--- src/rtl/bandai2003_pkg.sv ---
// rtl/bandai2003_pkg.sv - shared mapper addresses, stream default and FSM states
package bandai2003_pkg;

  localparam logic [7:0] ADDR_IDLE = 8'h00;
  localparam logic [7:0] ADDR_ACK  = 8'h5A;
  localparam logic [7:0] ADDR_NAK  = 8'hA5;
  localparam logic [7:0] ADDR_NIH  = 8'hFF;
  localparam logic [7:0] ADDR_LAO  = 8'hC0;
  localparam logic [7:0] ADDR_RAM  = 8'hC1;
  localparam logic [7:0] ADDR_ROM0 = 8'hC2;
  localparam logic [7:0] ADDR_ROM1 = 8'hC3;

  localparam logic [17:0] DEF_STREAM = 18'h05140;

  typedef enum logic [3:0] {
    IDLE,
    MRST,
    ACK,
    NAK,
    CAP,
    CHECK,
    READY,
    W_SET,
    W_STB,
    W_HLD,
    R_SET,
    R_STB,
    R_DONE,
    FAIL
  } state_t;

  function automatic logic [7:0] bank_addr(input logic [1:0] idx);
    return ADDR_LAO | {6'b000000, idx};
  endfunction

endpackage

--- src/rtl/bandai2003_so_capture.sv ---
// rtl/bandai2003_so_capture.sv - serial SO capture shift register, sample counter and compare
module bandai2003_so_capture
  import bandai2003_pkg::*;
#(
  parameter int                  CAP_BITS   = 18,
  parameter logic [CAP_BITS-1:0] EXP_STREAM = DEF_STREAM
) (
  input  logic CLK,
  input  logic RST,
  input  logic clear,
  input  logic shift_en,
  input  logic so,
  output logic last,
  output logic done,
  output logic match
);

  logic [CAP_BITS-1:0] shreg;
  logic [4:0]          cnt;

  // New bit enters the MSB so the first bit received settles in bit 0.
  always_ff @(posedge CLK or posedge RST) begin
    if (RST) begin
      shreg <= '0;
      cnt   <= 5'd0;
    end else if (clear) begin
      shreg <= '0;
      cnt   <= 5'd0;
    end else if (shift_en && !done) begin
      shreg <= {so, shreg[CAP_BITS-1:1]};
      cnt   <= cnt + 5'd1;
    end
  end

  assign last  = shift_en & (cnt == 5'(CAP_BITS - 1));
  assign done  = (cnt == 5'(CAP_BITS));
  assign match = (shreg == EXP_STREAM);

endmodule

--- src/rtl/bandai2003_cfg_ctrl.sv ---
// rtl/bandai2003_cfg_ctrl.sv - BANDAI2003 mapper reset/unlock, bitstream check and bank register access
module bandai2003_cfg_ctrl
  import bandai2003_pkg::*;
#(
  parameter int                  STB_CYCLES = 2,
  parameter int                  CAP_BITS   = 18,
  parameter logic [CAP_BITS-1:0] EXP_STREAM = DEF_STREAM
) (
  input  logic       CLK,
  input  logic       RST,
  input  logic       START,
  input  logic       CMD_VALID,
  output logic       CMD_READY,
  input  logic       CMD_WRITE,
  input  logic [1:0] CMD_IDX,
  input  logic [7:0] CMD_WDATA,
  output logic       RSP_VALID,
  output logic [7:0] RSP_RDATA,
  output logic       UNLOCKED,
  output logic       ERROR,
  output logic       M_RSTn,
  output logic       M_CEn,
  output logic       M_SSn,
  output logic       M_OEn,
  output logic       M_WEn,
  output logic [7:0] M_ADDR,
  output logic [7:0] M_DQ_O,
  output logic       M_DQ_OE,
  input  logic [7:0] M_DQ_I,
  input  logic       M_SO
);

  state_t     state, state_nxt;
  logic [3:0] stb_cnt, stb_cnt_nxt;
  logic [1:0] idx_q, idx_nxt;
  logic [7:0] wdata_q, wdata_nxt;
  logic       accept;
  logic       cap_shift, cap_last, cap_done, cap_match;

  logic       rstn_nxt, cen_nxt, oen_nxt, wen_nxt, dq_oe_nxt;
  logic       ready_nxt, rsp_valid_nxt, unlocked_nxt, error_nxt;
  logic [7:0] addr_nxt, dq_o_nxt, rdata_nxt;

  // START outranks a same-cycle handshake, so the command is simply dropped.
  assign accept    = (state == READY) & CMD_VALID & ~START;
  assign cap_shift = (state == CAP);
  assign M_SSn     = 1'b1;

  bandai2003_so_capture #(
    .CAP_BITS  (CAP_BITS),
    .EXP_STREAM(EXP_STREAM)
  ) u_cap (
    .CLK     (CLK),
    .RST     (RST),
    .clear   (START),
    .shift_en(cap_shift),
    .so      (M_SO),
    .last    (cap_last),
    .done    (cap_done),
    .match   (cap_match)
  );

  always_ff @(posedge CLK or posedge RST) begin
    if (RST) begin
      state     <= IDLE;
      stb_cnt   <= 4'd0;
      idx_q     <= 2'd0;
      wdata_q   <= 8'h00;
      M_RSTn    <= 1'b0;
      M_CEn     <= 1'b1;
      M_OEn     <= 1'b1;
      M_WEn     <= 1'b1;
      M_ADDR    <= ADDR_IDLE;
      M_DQ_O    <= 8'h00;
      M_DQ_OE   <= 1'b0;
      CMD_READY <= 1'b0;
      RSP_VALID <= 1'b0;
      RSP_RDATA <= 8'h00;
      UNLOCKED  <= 1'b0;
      ERROR     <= 1'b0;
    end else begin
      state     <= state_nxt;
      stb_cnt   <= stb_cnt_nxt;
      idx_q     <= idx_nxt;
      wdata_q   <= wdata_nxt;
      M_RSTn    <= rstn_nxt;
      M_CEn     <= cen_nxt;
      M_OEn     <= oen_nxt;
      M_WEn     <= wen_nxt;
      M_ADDR    <= addr_nxt;
      M_DQ_O    <= dq_o_nxt;
      M_DQ_OE   <= dq_oe_nxt;
      CMD_READY <= ready_nxt;
      RSP_VALID <= rsp_valid_nxt;
      RSP_RDATA <= rdata_nxt;
      UNLOCKED  <= unlocked_nxt;
      ERROR     <= error_nxt;
    end
  end

  always_comb begin
    state_nxt    = state;
    stb_cnt_nxt  = stb_cnt;
    idx_nxt      = idx_q;
    wdata_nxt    = wdata_q;
    unlocked_nxt = UNLOCKED;
    error_nxt    = ERROR;
    rdata_nxt    = RSP_RDATA;

    if (START) begin
      state_nxt    = MRST;
      unlocked_nxt = 1'b0;
      error_nxt    = 1'b0;
    end else begin
      case (state)
        MRST:  state_nxt = ACK;
        ACK:   state_nxt = NAK;
        NAK:   state_nxt = CAP;
        CAP:   if (cap_last) state_nxt = CHECK;
        CHECK: begin
          if (cap_done && cap_match) begin
            state_nxt    = READY;
            unlocked_nxt = 1'b1;
          end else begin
            state_nxt = FAIL;
            error_nxt = 1'b1;
          end
        end
        READY: begin
          if (accept) begin
            state_nxt = CMD_WRITE ? W_SET : R_SET;
            idx_nxt   = CMD_IDX;
            wdata_nxt = CMD_WRITE ? CMD_WDATA : 8'h00;
          end
        end
        W_SET: begin
          state_nxt   = W_STB;
          stb_cnt_nxt = 4'(STB_CYCLES - 1);
        end
        W_STB: begin
          if (stb_cnt == 4'd0) state_nxt = W_HLD;
          else stb_cnt_nxt = stb_cnt - 4'd1;
        end
        W_HLD: state_nxt = READY;
        R_SET: begin
          state_nxt   = R_STB;
          stb_cnt_nxt = 4'(STB_CYCLES - 1);
        end
        R_STB: begin
          if (stb_cnt == 4'd0) state_nxt = R_DONE;
          else stb_cnt_nxt = stb_cnt - 4'd1;
        end
        R_DONE: state_nxt = READY;
        IDLE, FAIL: state_nxt = state;
        default: state_nxt = IDLE;
      endcase
    end

    // Registered outputs are decoded from the state being entered.
    rstn_nxt      = 1'b1;
    cen_nxt       = 1'b1;
    oen_nxt       = 1'b1;
    wen_nxt       = 1'b1;
    dq_oe_nxt     = 1'b0;
    dq_o_nxt      = 8'h00;
    addr_nxt      = ADDR_IDLE;
    ready_nxt     = 1'b0;
    rsp_valid_nxt = 1'b0;

    case (state_nxt)
      IDLE, MRST, FAIL: rstn_nxt = 1'b0;
      ACK:   addr_nxt = ADDR_ACK;
      NAK:   addr_nxt = ADDR_NAK;
      READY: ready_nxt = 1'b1;
      W_SET, W_HLD: begin
        cen_nxt   = 1'b0;
        addr_nxt  = bank_addr(idx_nxt);
        dq_oe_nxt = 1'b1;
        dq_o_nxt  = wdata_nxt;
      end
      W_STB: begin
        cen_nxt   = 1'b0;
        wen_nxt   = 1'b0;
        addr_nxt  = bank_addr(idx_nxt);
        dq_oe_nxt = 1'b1;
        dq_o_nxt  = wdata_nxt;
      end
      R_SET: begin
        cen_nxt  = 1'b0;
        addr_nxt = bank_addr(idx_nxt);
      end
      R_STB: begin
        cen_nxt  = 1'b0;
        oen_nxt  = 1'b0;
        addr_nxt = bank_addr(idx_nxt);
      end
      R_DONE: begin
        // OEn is still low on this edge, so DQ carries the register value.
        cen_nxt       = 1'b0;
        addr_nxt      = bank_addr(idx_nxt);
        rsp_valid_nxt = 1'b1;
        rdata_nxt     = M_DQ_I;
      end
      default: ;
    endcase
  end

endmodule
--- config.mk ---
export PLATFORM = ihp-sg13g2
export DESIGN_NAME = bandai2003_cfg_ctrl
export DESIGN_NICKNAME = d
export VERILOG_FILES = /design/src/rtl/bandai2003_pkg.sv /design/src/rtl/bandai2003_so_capture.sv /design/src/rtl/bandai2003_cfg_ctrl.sv
export SDC_FILE = /design/constraint.sdc
export NUM_CORES = 1
export LEC_CHECK = 0
export ABC_CLOCK_PERIOD_IN_PS = 6100
export BUFFER_PORTS_ARGS = -buffer_cell sg13g2_buf_2
export CAP_MARGIN = 30
export CELL_PAD_IN_SITES_DETAIL_PLACEMENT = 2
export CELL_PAD_IN_SITES_GLOBAL_PLACEMENT = 2
export CORE_UTILIZATION = 41
export DETAILED_ROUTE_END_ITERATION = 16
export PLACE_DENSITY_LB_ADDON = 0.1
export SETUP_SLACK_MARGIN = 0.1
export SLEW_MARGIN = 10
export SYNTH_ARGS = -nofsm -noshare
export SYNTH_HDL_FRONTEND = slang
export SYNTH_SLANG_ARGS = --single-unit
--- constraint.sdc ---
create_clock -name CLK -period 6.1 [get_ports CLK]
set_clock_uncertainty 0.1 [all_clocks]
set_input_delay 1.22 -clock CLK [delete_from_list [all_inputs] [get_ports CLK]]
set_output_delay 1.22 -clock CLK [all_outputs]
set_load 0.02 [all_outputs]
Yosys cells after proc, flatten, opt, wreduce, memory -nomap -nowiden
Cells that the tools add are included.

Register bits: 74. Bits in latches: 0. Bits in writable memories: 0. Memory bits (read-only): 0. Input bits: 24. Output and inout port bits: 34. Logic and storage cells: 109. Memories: 0.

$add $sub $neg: 2. $mul: 0. Div/mod/pow operators: 0. $lt $le $gt $ge: 0. Equality and inequality tests: 29. Shift-type cells: 0. Muxes and demuxes: 36. Bitwise logic cells: 4. Reduce and logical (&&, ||, !) cells: 20.

Operators with widths (number): equality test 4 bit, second input constant (12); case mux 4 bit (12 select lines) (1); two-way mux 8 bit (5); two-way mux 18 bit (2); two-way mux 4 bit (8); equality test 4 x 3 -> 1 bit, second input constant (6); case mux 8 bit (3 select lines) (1); equality test 18 x 15 -> 1 bit, second input constant (1); equality test 4 x 2 -> 1 bit, second input constant (4); two-way mux 1 bit (13); logical NOT 4 bit (3); equality test 5 bit, second input constant (2); two-way mux 5 bit (2); equality test 4 x 1 -> 1 bit, second input constant (2); case mux 4 bit (2 select lines) (1); nonzero test 2 bit (4); OR reduction 2 bit (4); two-way mux 2 bit (3); OR reduction 3 bit (2); OR reduction 6 bit (1); adder 5 x 1 -> 5 bit, second input constant (1); != test 2 bit, second input constant (2); AND reduction 2 bit (2); subtractor 4 x 1 -> 4 bit, second input constant (1); other kinds (5) (8).

Longest topological paths before layout
Gate-level depths: netlist (run 1).

Depth in word-level cells: 9. Gate-level depth with buffers: 10. Depth with buffers taken out: 8.

Modules after synthesis
From an unflattened synthesis (run 1), not the netlist that was laid out.

Cell total of the unflattened synthesis: 428. Area, all modules: 7036.2 um2.

By module, submodules not included: bandai2003_cfg_ctrl (times used 1, cells an instance 222, area each 4017.0 um2, seq. area each 2400.5 um2); bandai2003_so_capture (times used 1, cells an instance 206, area each 3019.2 um2, seq. area each 1126.7 um2).

Worst setup path after synthesis (run 1)
Ideal clock, no wire load.

Kind: input -> register. Start: input START. End: register M_DQ_O[0]. Library setup time: 0.122 ns. Arrival time: 2.190 ns. Data required time: 5.878 ns. Path slack: 3.689 ns. Stages on the path: 9. Buffers on the path: 2. Cells stage by stage: buf_1 > nor2b_1 > and4_1 > a221oi_1 > o21ai_1 > and2_1 > a22oi_1 > buf_2 > nor2b_1.

Longest elaborated chain between the ends: 8. Elaborated cells on any way between the ends: 13. Those cells by class: eq/ne (3); mux (7); bitwise (2); reduce/logical (1).

Ends and longest elaborated chain: from (decl) (RTL line bandai2003_cfg_ctrl.sv:11) `input logic START,`; inverter 1 bit (no line); AND 1 bit (RTL line bandai2003_cfg_ctrl.sv:45) `assign accept = (state == READY) & CMD_VALID & ~START;`; two-way mux 4 bit (RTL line bandai2003_cfg_ctrl.sv:130) `if (accept) begin`; case mux 4 bit (12 select lines) (RTL line bandai2003_cfg_ctrl.sv:115) `case (state)`; two-way mux 4 bit (RTL line bandai2003_cfg_ctrl.sv:110) `if (START) begin`; equality test 4 bit or equality test 4 x 3 -> 1 bit (tied branches) (RTL line bandai2003_cfg_ctrl.sv:170) `case (state_nxt)`; OR reduction 3 bit (no line); two-way mux 8 bit * (RTL line bandai2003_cfg_ctrl.sv:170); named net dq_o_nxt[0] (RTL line bandai2003_cfg_ctrl.sv:42) `logic [7:0] addr_nxt, dq_o_nxt, rdata_nxt;`; to (signal assigned) (RTL line bandai2003_cfg_ctrl.sv:91) `M_DQ_O <= dq_o_nxt;`; to (decl) (RTL line bandai2003_cfg_ctrl.sv:27) `output logic [7:0] M_DQ_O,`.

Mark *: on every way through the listed nets, which the timed path passes. The rest lies on a longest branch. A chain may end at the register's enable or synchronous reset.

==> out/qor_table.md, run 1 <==
| Quantity | Value |
|---|---|
| Leakage power total | 470 nW |
| Synth top area cells | sg13g2_dfrbpq_1 (60%), sg13g2_nand2_1 (5.9%), sg13g2_a21oi_1 (4.0%) |
| Count of different cell masters after synthesis | 30 |
| Worst path top cell family by delay | buffers and inverters |
| Clock transition at the registers of the reported paths | 0.03 ns |
| CTS resizes | 0 |
| Endpoint type of the worst setup path | asynchronous set/reset pin |
| Tightest Pin Transition | 0.499 ns |
| Die height | 155 microns |
| Root buffer cell | sg13g2_buf_4 |
| WP data required | 6.15 ns |
| Clock latency at the later pin of the worst-skew pair | 0.34 ns |
| Post-Syn Nets | 355 |
| Maximum net fanout on the critical path | 8 |
| Max incr delay on CP | 0.27 ns |
| Power density cells | 199 nW/um^2 |
| Final antenna-violating net count | 0 |
| Routed WL per cell | 29.0 microns |
| Number of design rule violations left after detail routing | 0 |
| Number of input and output port buffers inserted | 56 |
| Number of instances in the placed design | 397 |
| Placement Rows | 31 |
| Worst path buffer plus inverter count | 7 |
| Final WS setup | 3.69 ns |
| Post-synthesis average cell area | 17.8 sq um |
| Maximum clock insertion buffer count | 2 |
| Via count of the first global-routing pass | 2887 |
| Global Route Usage Sum | 7.16% |
| Post-route Metal2 wirelength | 6.71 mm |
| Final critical path time including I/O delays and setup | 2.41 ns |
| Signed area change from the synthesized netlist to the final layout | 17.0% |
| RSZ-0062 raised after global routing | false |
| Outcome | finished with violations |
| Kind of start point of the critical path | input pin |
| Number of synthesis warnings | 1 |
| Max-slew headroom | 80.1% |
| Category of the most critical setup path | in -> async |
| # H-tree levels | 4 |
| Cell taking the most area after synthesis | sg13g2_dfrbpq_1 |
| Parity-gate share of the synthesized area counting xor and xnor cells | 1.48% |
| Iteration-0 DRC Markers | 122 |
| Worst hold path type | reg -> reg |
| Boundary pin count | 58 |
| Clock tree from TritonCTS | done |
| Area enclosed by the die boundary | 24000 sq um |
| Summed instance area of the synthesized netlist | 5900 sq um |
| Filler-free cell count of the finished design | 422 |
| Crit-path most repeated cell | sg13g2_buf_1 |
| Synthesized flop and latch total | 72 |
| Clock tree sinks | 72 |
| Number of iterations in the first detailed-routing pass | 4 |
| Share of the synthesized area in the top cell type | 59.8% |
| Slowest stage cell, crit path | sg13g2_buf_1 |
| Number of max-fanout violations in the final report | 1 |
| Initial core utilization | 42.1% |
| Vias post-DR | 2586 |
| Peak Freq | 0.414 GHz |
| Number of buffers inserted during clock tree synthesis | 17 |
| Pin count of the biggest net entering global routing | 17 |
| Die Width | 155 microns |
| Final routed wirelength across all metal layers | 12.2 mm |
| Post-placement setup slack | 3.36 ns |
| Number of pins with negative max-slew slack in the final report | 0 |
| # Max-Cap Violations | 0 |
| Synthesized netlist cell count | 331 |
| Core area | 14000 sq um |
| Setup Viol. Count Final | 0 |
| Multiplexer area fraction after synthesis | 3.38% |
| HPWL Detailed | 9.06 mm |
| Proportion of synthesized chip area in sequential cells | 59.8% |
| Synthesized-area fraction occupied by ao, oa, aoi and oai cells | 9.40% |
| Total inserted antenna cells | 0 |
| Tap Count | 0 |
| CP Cell Sequence | buf_2 -> inv_1 -> buf_1 -> buf_1 -> buf_1 -> buf_1 -> buf_1 |
| Via density per instance | 6.13 |
| Simple-gate portion of the synthesized area | 20.4% |
| Main combinational cell family by area after synthesis | simple AND/OR/NAND/NOR gates |
| Count of final hold-check violations | 0 |
| Wire length of the first global-routing pass | 19.4 mm |
| Wire length on Metal4 | 91 microns |
| Total Metal3 wirelength after detailed routing | 5.43 mm |
| Peak VDD IR | 0.00312 V |
| Worst path arrival time | 2.47 ns |
| Routability Congestion | 0.458 |
| Ratio of final minimum period to clock period | 39.6% |
| Ratio of cells with drive above 1 in the final layout | 18.5% |
| Layout Nets | 440 |
| Post-CTS Setup Inserts | 0 |
| Violated checks | max-fanout violations |
| Remaining Overflow, GRT | 0 |
| Setup_tns | 0 ns |
| Total of hold buffers inserted after clock tree synthesis | 0 |
| Antenna violations before repair | 0 |
placed cells by master, fill, tap and decap left out, types with 6 or more instances in the layout:
cell type and instances:
sg13g2_dfrbpq_1 72, sg13g2_or2_1 6, sg13g2_nand2b_1 6, sg13g2_nor4_1 8
sg13g2_buf_1 32, sg13g2_o21ai_1 20, sg13g2_mux2_1 11, sg13g2_nand2_1 48
sg13g2_a21oi_1 26, sg13g2_nor2_1 17, sg13g2_inv_1 35, sg13g2_buf_8 16
sg13g2_nor2b_1 14, sg13g2_nand3_1 11, sg13g2_buf_2 56
through the flow:
step	util [%]	hold slack [ns]	power (mW)	cell area (sq um)
finish	49.3	0.179	1.37	6910
global placement	46.2	0.173	1.04	6470
floorplan	-	0.153	0.950	5900
global route	49.3	0.202	1.43	6910
CTS	49.3	0.182	1.38	6910
detailed placement	46.2	0.171	1.04	6470
sequential cells by signal (all words and copies together), names as in the netlist, 2 cells and up:
register and flops:
M_ADDR 6, M_DQ_O 8, RSP_RDATA 8, idx_q 2, state 4, stb_cnt 4
u_cap.cnt 5, u_cap.shreg 18, wdata_q 8
Yosys cell counts (all sizes together):
library cell and number:
and3 2, dfrbpq 72, tiehi 1, a21oi 26, a221oi 3, nand3 11, nand4 3, nor2 17
and2 4, nand2b 7, nor3 6, xor2 1, a21o 4, or2 6, inv 27, o21ai 20
xnor2 5, nor2b 14, or4 2, a22oi 4, nor4 10, mux2 11, buf 22, and4 4
nand2 49
cell families (layout without fill, tap and decap cells):
logic type                Yosys count  in the layout
and+or+nand+nor                   135            135
DFF                                72             72
AOI/OAI and AO/OA                  57             57
buffers and inverters              49            140
muxes                              11             11
xor gates and xnor gates            6              6
other                               1              1
layout make-up:
cell class | instances | area (sq um)
fill | 878 | 7100
sequential | 72 | 3530
multi-input combinational | 209 | 2050
timing repair buffer | 88 | 740
clock buffer | 17 | 392
inverter | 27 | 147
clock inverter | 8 | 43.5
tie | 1 | 7.26
tightest hold or removal path: cells and delay by family (launching register included):
kind                   cells  cell delay (ns)
AO/OA/AOI/OAI              1             0.03
buffers and inverters      1             0.04
flip-flops                 1             0.18
per-layer routing:
layer | part of all wire (%) | track usage [%]
Metal5 | 0 | 0
Metal4 | 0.74 | 0
Metal2 | 55 | 18.3
Metal3 | 44 | 11.1
worst paths after layout:
path                                  from            to  slack [ns]  cells after the start
max                                    RST  RSP_RDATA[0]        3.69                      7
min                             stb_cnt[3]    stb_cnt[3]        0.18                      2
max reg2reg                u_cap.shreg[15]     M_DQ_O[3]        4.14                      8
min reg2reg                     stb_cnt[3]    stb_cnt[3]        0.18                      2
max in group CLK                 CMD_VALID     M_DQ_O[5]        3.71                      9
min in group asynchronous              RST    wdata_q[2]        1.11                      2
report_power, final:
part           internal [mW]  switching, mW
registers              0.753         0.0275
clock network          0.202          0.134
logic                  0.100          0.158
total                   1.06          0.319
Note: power is estimated with default switching activity, not from simulation.
==> run 2, diff against run 1 <==
Settings changed: ABC_AREA set to 1, ABC_CLOCK_PERIOD_IN_PS 6100 to 2250, CORE_UTILIZATION 41 to 37.
Clock period 6.1 ns to 2.25 ns, I/O delays scaled along.
==> run 2 against run 1 <==
- the flow still finishes with violations (max-fanout violations)
- register-to-register slack got worse by 3.6 ns
- synthesized cell count rose by 5.4%
- global-route usage fell by 0.65 points
- largest cell class unchanged
- highest routed layer unchanged
==> out/qor_table.md, run 2 <==
| Quantity | Value |
|---|---|
| Outcome | finished with violations |
| Violated checks | max-fanout violations |
| Finished Cell Area | 6890 sq um |
| Maximum net fanout on the critical path | 8 |
| Maximum clock insertion buffer count | 2 |
| Post-synthesis average cell area | 16.8 sq um |
| Number of pins with negative max-slew slack in the final report | 0 |
| Number of synthesis warnings | 1 |
| Filler-free cell count of the finished design | 445 |
| RSZ-0062 raised after global routing | false |
| Placed Instance Area | 6460 sq um |
| Via count of the first global-routing pass | 2841 |
| CTS resizes | 0 |
| Cell taking the most area after synthesis | sg13g2_dfrbpq_1 |
| Switch share | 20.8% |
| Antenna violations before repair | 0 |
| Die height | 161 microns |
| Commonest non-fill, non-tap cell in the layout | sg13g2_dfrbpq_1 |
| Die Width | 161 microns |
| Layout Nets | 463 |
| HPWL Detailed | 9.31 mm |
| # H-tree levels | 4 |
| Clock tree from TritonCTS | done |
| Final routed wirelength across all metal layers | 11.7 mm |
| Post-Syn Nets | 373 |
| Iteration-0 DRC Markers | 79 |
| Endpoint type of the worst setup path | flip-flop |
| Multiplexer area fraction after synthesis | 3.34% |
| Simple-gate portion of the synthesized area | 21.4% |
| Core area | 15200 sq um |
| Placement Rows | 32 |
| Number of input and output port buffers inserted | 56 |
| Ratio of cells with drive above 1 in the final layout | 23.8% |
| Summed instance area of the synthesized netlist | 5870 sq um |
| Worst path top cell family by delay | simple AND/OR/NAND/NOR gates |
| Leakage power total | 539 nW |
| Wire length of the first global-routing pass | 18.9 mm |
| Final critical path time including I/O delays and setup | 1.74 ns |
| Cell internal power dissipation | 2.71 mW |
| Boundary pin count | 58 |
| Dominant cell by count in the synthesized netlist | sg13g2_dfrbpq_1 |
| # Max-Cap Violations | 0 |
| Net Switching | 0.710 mW |
| Count of different cell masters after synthesis | 26 |
| Ratio of final minimum period to clock period | 77.1% |
| Pin count of the biggest net entering global routing | 17 |
| Global Route Usage Sum | 6.51% |
| Routability Congestion | 0.490 |
| Most common flop cell mapped by yosys | sg13g2_dfrbpq_1 |
| Tightest Pin Transition | 0.387 ns |
| WP data required | 2.37 ns |
| Setup_tns | 0 ns |
| Clock latency at the later pin of the worst-skew pair | 0.34 ns |
| Max incr delay on CP | 0.23 ns |
| Kind of start point of the critical path | flip-flop |
| Category of the most critical setup path | reg -> reg |
| Root buffer cell | sg13g2_buf_4 |
| Tap Count | 0 |
| Power density cells | 496 nW/um^2 |
| Signed area change from the synthesized netlist to the final layout | 17.5% |
| Register with the most flip-flops | u_cap.shreg |
| Area enclosed by the die boundary | 25900 sq um |
| CP Cell Sequence | inv_1 -> nor2_1 -> nand3_1 -> nor2_1 -> nand2_1 -> nand2_2 -> nor2b_2 -> nand2_2 -> nor2b_2 -> buf_1 -> mux2_2 |
| Worst hold path type | in -> reg |
| Main combinational cell family by area after synthesis | simple AND/OR/NAND/NOR gates |
| Via density per instance | 5.51 |
| Remaining Overflow, GRT | 0 |
| Worst path buffer plus inverter count | 2 |
| Synthesized-area fraction occupied by ao, oa, aoi and oai cells | 7.29% |
| Number of design rule violations left after detail routing | 0 |
| Synth top area cells | sg13g2_dfrbpq_1 (60%), sg13g2_nand2_1 (6.4%), sg13g2_nor2_1 (5.6%) |
| Total of hold buffers inserted after clock tree synthesis | 0 |
| Initial core utilization | 38.7% |
| Vias post-DR | 2451 |
| Number of instances in the placed design | 420 |
| Total inserted antenna cells | 0 |
| Max-slew headroom | 84.6% |
| Routed WL per cell | 26.2 microns |
| Relative contribution of combinational cells to total power | 14.4% |
| Max FFs per register | 18 |
| Post-CTS Setup Inserts | 0 |
| Most instantiated cells after synthesis | sg13g2_dfrbpq_1 (72), sg13g2_inv_1 (58), sg13g2_nand2_1 (52) |
| Portion of total power attributed to sequential cells | 59.2% |
| Peak VDD IR | 0.0167 V |
| Clock transition at the registers of the reported paths | 0.03 ns |
| Power share of the clock group | 26.4% |
| Count of final hold-check violations | 0 |
| Clock tree sinks | 72 |
| Worst path arrival time | 1.85 ns |
| Setup Viol. Count Final | 0 |
| Number of max-fanout violations in the final report | 1 |
| Number of buffers inserted during clock tree synthesis | 17 |
| Final antenna-violating net count | 0 |
| Peak Freq | 0.576 GHz |
| Parity-gate share of the synthesized area counting xor and xnor cells | 0.495% |
| Number of iterations in the first detailed-routing pass | 4 |
| Synthesized netlist cell count | 349 |
| Share of the synthesized area in the top cell type | 60.1% |
| Proportion of synthesized chip area in sequential cells | 60.1% |
| Slowest stage cell, crit path | sg13g2_mux2_2 |
| Synthesized flop and latch total | 72 |
| Most frequent cells in the layout | sg13g2_dfrbpq_1 (72), sg13g2_inv_1 (66), sg13g2_buf_2 (59) |
==> run 2: layout make-up <==
type                            instances  area (sq um)
Clock buffer                           17           392
Clock inverter                          8          43.5
Fill cell                             990          8260
Inverter                               61           341
Multi-Input combinational cell        208          1910
Sequential cell                        72          3530
Tie cell                                1          7.26
Timing Repair Buffer                   78           673
==> run 2: cells by family (layout without fill, tap and decap cells) <==
| logic type | count (synthesis) | after routing |
|---|---|---|
| compound gates | 43 | 43 |
| xor+xnor | 2 | 2 |
| buf+inv | 68 | 164 |
| flops | 72 | 72 |
| mux | 10 | 10 |
| other cells | 1 | 1 |
| simple gates | 153 | 153 |
==> run 2: per-stage QoR <==
stage	hold slack (ns)	power [mW]	setup slack, ns	utilization, %
floorplan	0.160	2.36	0.238	-
global placement	0.170	2.53	0.343	42.6
detailed placement	0.186	2.55	0.284	42.6
CTS	0.166	3.46	0.461	45.5
global route	0.147	3.58	0.290	45.5
finish	0.177	3.42	0.515	45.5
==> run 2: power groups by stage <==
| stage | Combinational (mW) | Sequential [mW] | Clock (mW) |
|---|---|---|---|
| after detailed placement | 0.504 | 2.05 | 0 |
| after CTS | 0.506 | 2.03 | 0.925 |
| final | 0.493 | 2.03 | 0.902 |
| after global placement | 0.492 | 2.04 | 0 |
| after floorplan | 0.275 | 2.09 | 0 |
| after global routing | 0.554 | 2.04 | 0.980 |
==> run 2: per-layer routing <==
layer   track usage (%)  vias to the layer above  wire length [microns]
Metal1                -                     1341                      -
Metal2             17.2                     1106                   6860
Metal3             9.71                        4                   4800
Metal4                0                        0                     16
Metal5                0                        -                      0
==> run 2: worst paths after layout <==
path | from | end | slack (ns) | depth (start not counted)
min in group asynchronous | RST | u_cap.shreg[8] | 0.32 | 2
worst max-delay path | u_cap.cnt[1] | RSP_RDATA[7] | 0.51 | 11
worst max register to register | u_cap.cnt[1] | RSP_RDATA[7] | 0.51 | 11
worst min register to register | stb_cnt[3] | stb_cnt[3] | 0.19 | 2
max in group asynchronous | RST | RSP_RDATA[4] | 1.21 | 4
worst min-delay path | M_SO | u_cap.shreg[17] | 0.18 | 3
==> run 2: worst reg2reg max path: stages, from the launching register on <==
cell             delay [ns]
sg13g2_dfrbpq_1        0.20
sg13g2_inv_1           0.05
sg13g2_nor2_1          0.06
sg13g2_nand3_1         0.15
sg13g2_nor2_1          0.11
sg13g2_nand2_1         0.13
sg13g2_nand2_2         0.06
sg13g2_nor2b_2         0.13
sg13g2_nand2_2         0.09
sg13g2_nor2b_2         0.09
sg13g2_buf_1           0.22
sg13g2_mux2_2          0.23
==> run 3, diff against run 2 <==
Settings changed: ABC_CLOCK_PERIOD_IN_PS 2250 to 1600.
Clock period 2.25 ns to 1.6 ns, I/O delays scaled along.
==> run 3 against run 2 <==
- the run still ends with max-fanout violations unresolved
- cell area increased by 7.2%
- total power increased by 45%
- global-route usage increased by 0.37 points
- routed wire length increased by 12%
- utilization increased by 3.3 points
- sequential power increased by 41%
- setup slack got worse by 0.45 ns
- clock-buffer cell count unchanged
- via count increased by 9.3%
==> out/qor_table.md, run 3 (synthesis results as in run 2) <==
| Quantity | Value |
|---|---|
| Clock tree from TritonCTS | done |
| Layout Nets | 500 |
| Wire length on Metal4 | 77 microns |
| Number of max-fanout violations in the final report | 1 |
| Placement Rows | 32 |
| Root buffer cell | sg13g2_buf_4 |
| Total Metal3 wirelength after detailed routing | 5.28 mm |
| Iteration-0 DRC Markers | 99 |
| Final antenna-violating net count | 0 |
| Tap Count | 0 |
| Number of stages on the worst hold path | 3 |
| Outcome | finished with violations |
| Tightest Pin Transition | 0.225 ns |
| # H-tree levels | 4 |
| Logic depth of the worst register-to-register path | 15 |
| Relative contribution of combinational cells to total power | 16.6% |
| Vias post-DR | 2679 |
| Register-to-Register Setup Slack | 0.07 ns |
| WP data required | 1.72 ns |
| Number of iterations in the first detailed-routing pass | 6 |
| Number of pins with negative max-slew slack in the final report | 0 |
| Via density per instance | 5.56 |
| Routability Congestion | 0.509 |
| Maximum net fanout on the critical path | 5 |
| Number of buffers inserted during clock tree synthesis | 17 |
| Cell internal power dissipation | 3.89 mW |
| Clock latency at the later pin of the worst-skew pair | 0.34 ns |
| Placed Instance Area | 6580 sq um |
| Final critical path time including I/O delays and setup | 1.53 ns |
| Peak VDD IR | 0.0140 V |
| Pin count of the biggest net entering global routing | 17 |
| Number of input and output port buffers inserted | 56 |
| Final routed wirelength across all metal layers | 13.0 mm |
| Maximum clock insertion buffer count | 2 |
| Routed WL per cell | 27.1 microns |
| Global Route Usage Sum | 6.89% |
| HPWL Detailed | 9.64 mm |
| Final WS setup | 0.0680 ns |
| Signed area change from the synthesized netlist to the final layout | 25.9% |
| Worst hold path type | in -> reg |
| Hold wc startpoint | M_SO |
| Most frequent cells in the layout | sg13g2_dfrbpq_1 (67), sg13g2_buf_2 (66), sg13g2_inv_1 (60) |
| Category of the most critical setup path | reg -> reg |
| Endpoint type of the worst setup path | flip-flop |
| Ratio of cells with drive above 1 in the final layout | 33.4% |
| Violated checks | max-fanout violations |
| Switch share | 21.4% |
| Register with the most flip-flops | u_cap.shreg |
| Highest routing layer actually used | Metal5 |
| Portion of total power attributed to sequential cells | 57.7% |
| Total of hold buffers inserted after clock tree synthesis | 0 |
| Clock tree sinks | 72 |
| Antenna violations before repair | 0 |
| Worst Hold End | u_cap.shreg[17] |
| Max-slew headroom | 91.0% |
| Power density cells | 669 nW/um^2 |
| Setup Viol. Count Final | 0 |
| Wire length of the first global-routing pass | 20.1 mm |
| Die Width | 161 microns |
| Initial core utilization | 38.7% |
| Total inserted antenna cells | 0 |
| Setup_tns | 0 ns |
| Hold slack final | 0.0590 ns |
| Die height | 161 microns |
| Number of design rule violations left after detail routing | 0 |
| RSZ-0062 raised after global routing | true |
| Share of the core filled with cells | 48.8% |
| Ratio of final minimum period to clock period | 95.7% |
| Power share of the clock group | 25.6% |
| Net Switching | 1.06 mW |
| Commonest non-fill, non-tap cell in the layout | sg13g2_dfrbpq_1 |
| Post-placement setup slack | -0.0620 ns |
| Power Total | 4.95 mW |
| Via count of the first global-routing pass | 2939 |
| Core area | 15200 sq um |
| Post-route Metal2 wirelength | 7.65 mm |
| Worst path arrival time | 1.65 ns |
| Filler-free cell count of the finished design | 482 |
| Area enclosed by the die boundary | 25900 sq um |
| Worst reg2reg path endpoint | M_ADDR[0] |
| Number of instances in the placed design | 434 |
| Clock transition at the registers of the reported paths | 0.03 ns |
| Boundary pin count | 58 |
| Max FFs per register | 18 |
| Finished Cell Area | 7390 sq um |
| Count of final hold-check violations | 0 |
| # Max-Cap Violations | 0 |
| Beginning of the worst register-to-register path | state[3] |
| Remaining Overflow, GRT | 0 |
| Kind of start point of the critical path | flip-flop |
| Leakage power total | 511 nW |
| Peak Freq | 0.653 GHz |
==> run 3: cell types whose count changed in the layout (fill, tap and decap cells not counted), moves of 4 or more <==
cell	delta
sg13g2_buf_1	+24
sg13g2_buf_2	+7
sg13g2_buf_8	+4
sg13g2_dfrbpq_1	-5
sg13g2_dfrbpq_2	+5
sg13g2_inv_1	-6
sg13g2_inv_2	+5
sg13g2_nand2_1	-13
sg13g2_nand2_2	+13
sg13g2_nor2_1	-16
sg13g2_nor2_2	+16
==> run 3: final cells by class <==
cell class / instances / area [sq um]
Fill cell: 995 / 7760
Sequential cell: 72 / 3540
Multi-Input combinational cell: 208 / 2020
Timing Repair Buffer: 115 / 1030
Clock buffer: 17 / 392
Inverter: 61 / 356
Clock inverter: 8 / 43.5
Tie cell: 1 / 7.26
==> run 3: worst max-delay path: stages (launching register included) <==
cell	delay [ns]
sg13g2_dfrbpq_2	0.19
sg13g2_buf_8	0.08
sg13g2_nor2_2	0.09
sg13g2_nand2_2	0.08
sg13g2_buf_1	0.09
sg13g2_nor3_2	0.13
sg13g2_nor2_2	0.05
sg13g2_nand3_1	0.07
sg13g2_nor2b_2	0.05
sg13g2_buf_2	0.09
sg13g2_nor2_2	0.08
sg13g2_nand2_2	0.06
sg13g2_nand3_1	0.06
sg13g2_buf_4	0.11
sg13g2_nand2_1	0.05
sg13g2_nand2_1	0.03
==> run 3: worst max path at each step <==
stage	slack, ns	end	start
final	0.07	M_ADDR[0]	state[3]
after global routing	-0.06	M_WEn	state[3]
after CTS	0.09	RSP_RDATA[0]	u_cap.shreg[8]
after detailed placement	-0.06	M_ADDR[1]	u_cap.cnt[1]
after global placement	-0.02	M_ADDR[6]	START
after floorplan	0.14	M_ADDR[6]	START
==> run 3: timing repair <==
action,in CTS,in global routing
setup buffers,12,11
gates resized for setup,15,38
setup endpoints to repair,21,32
pin swaps,10,12
==> run 3: per-layer routing <==
layer / vias to the layer above / GRT usage [%]
Metal1: 1415 / -
Metal2: 1233 / 18.0
Metal3: 27 / 10.4
Metal4: 4 / 0
Metal5: - / 0
==> run 3: power by group through the flow <==
stage                     combinational [mW]  sequential (mW)  clock [mW]
after floorplan                        0.386             2.93           0
final                                  0.823             2.86        1.27
after global placement                 0.716             2.87           0
after CTS                              0.768             2.85        1.30
after global routing                   0.914             2.88        1.38
after detailed placement               0.729             2.88           0
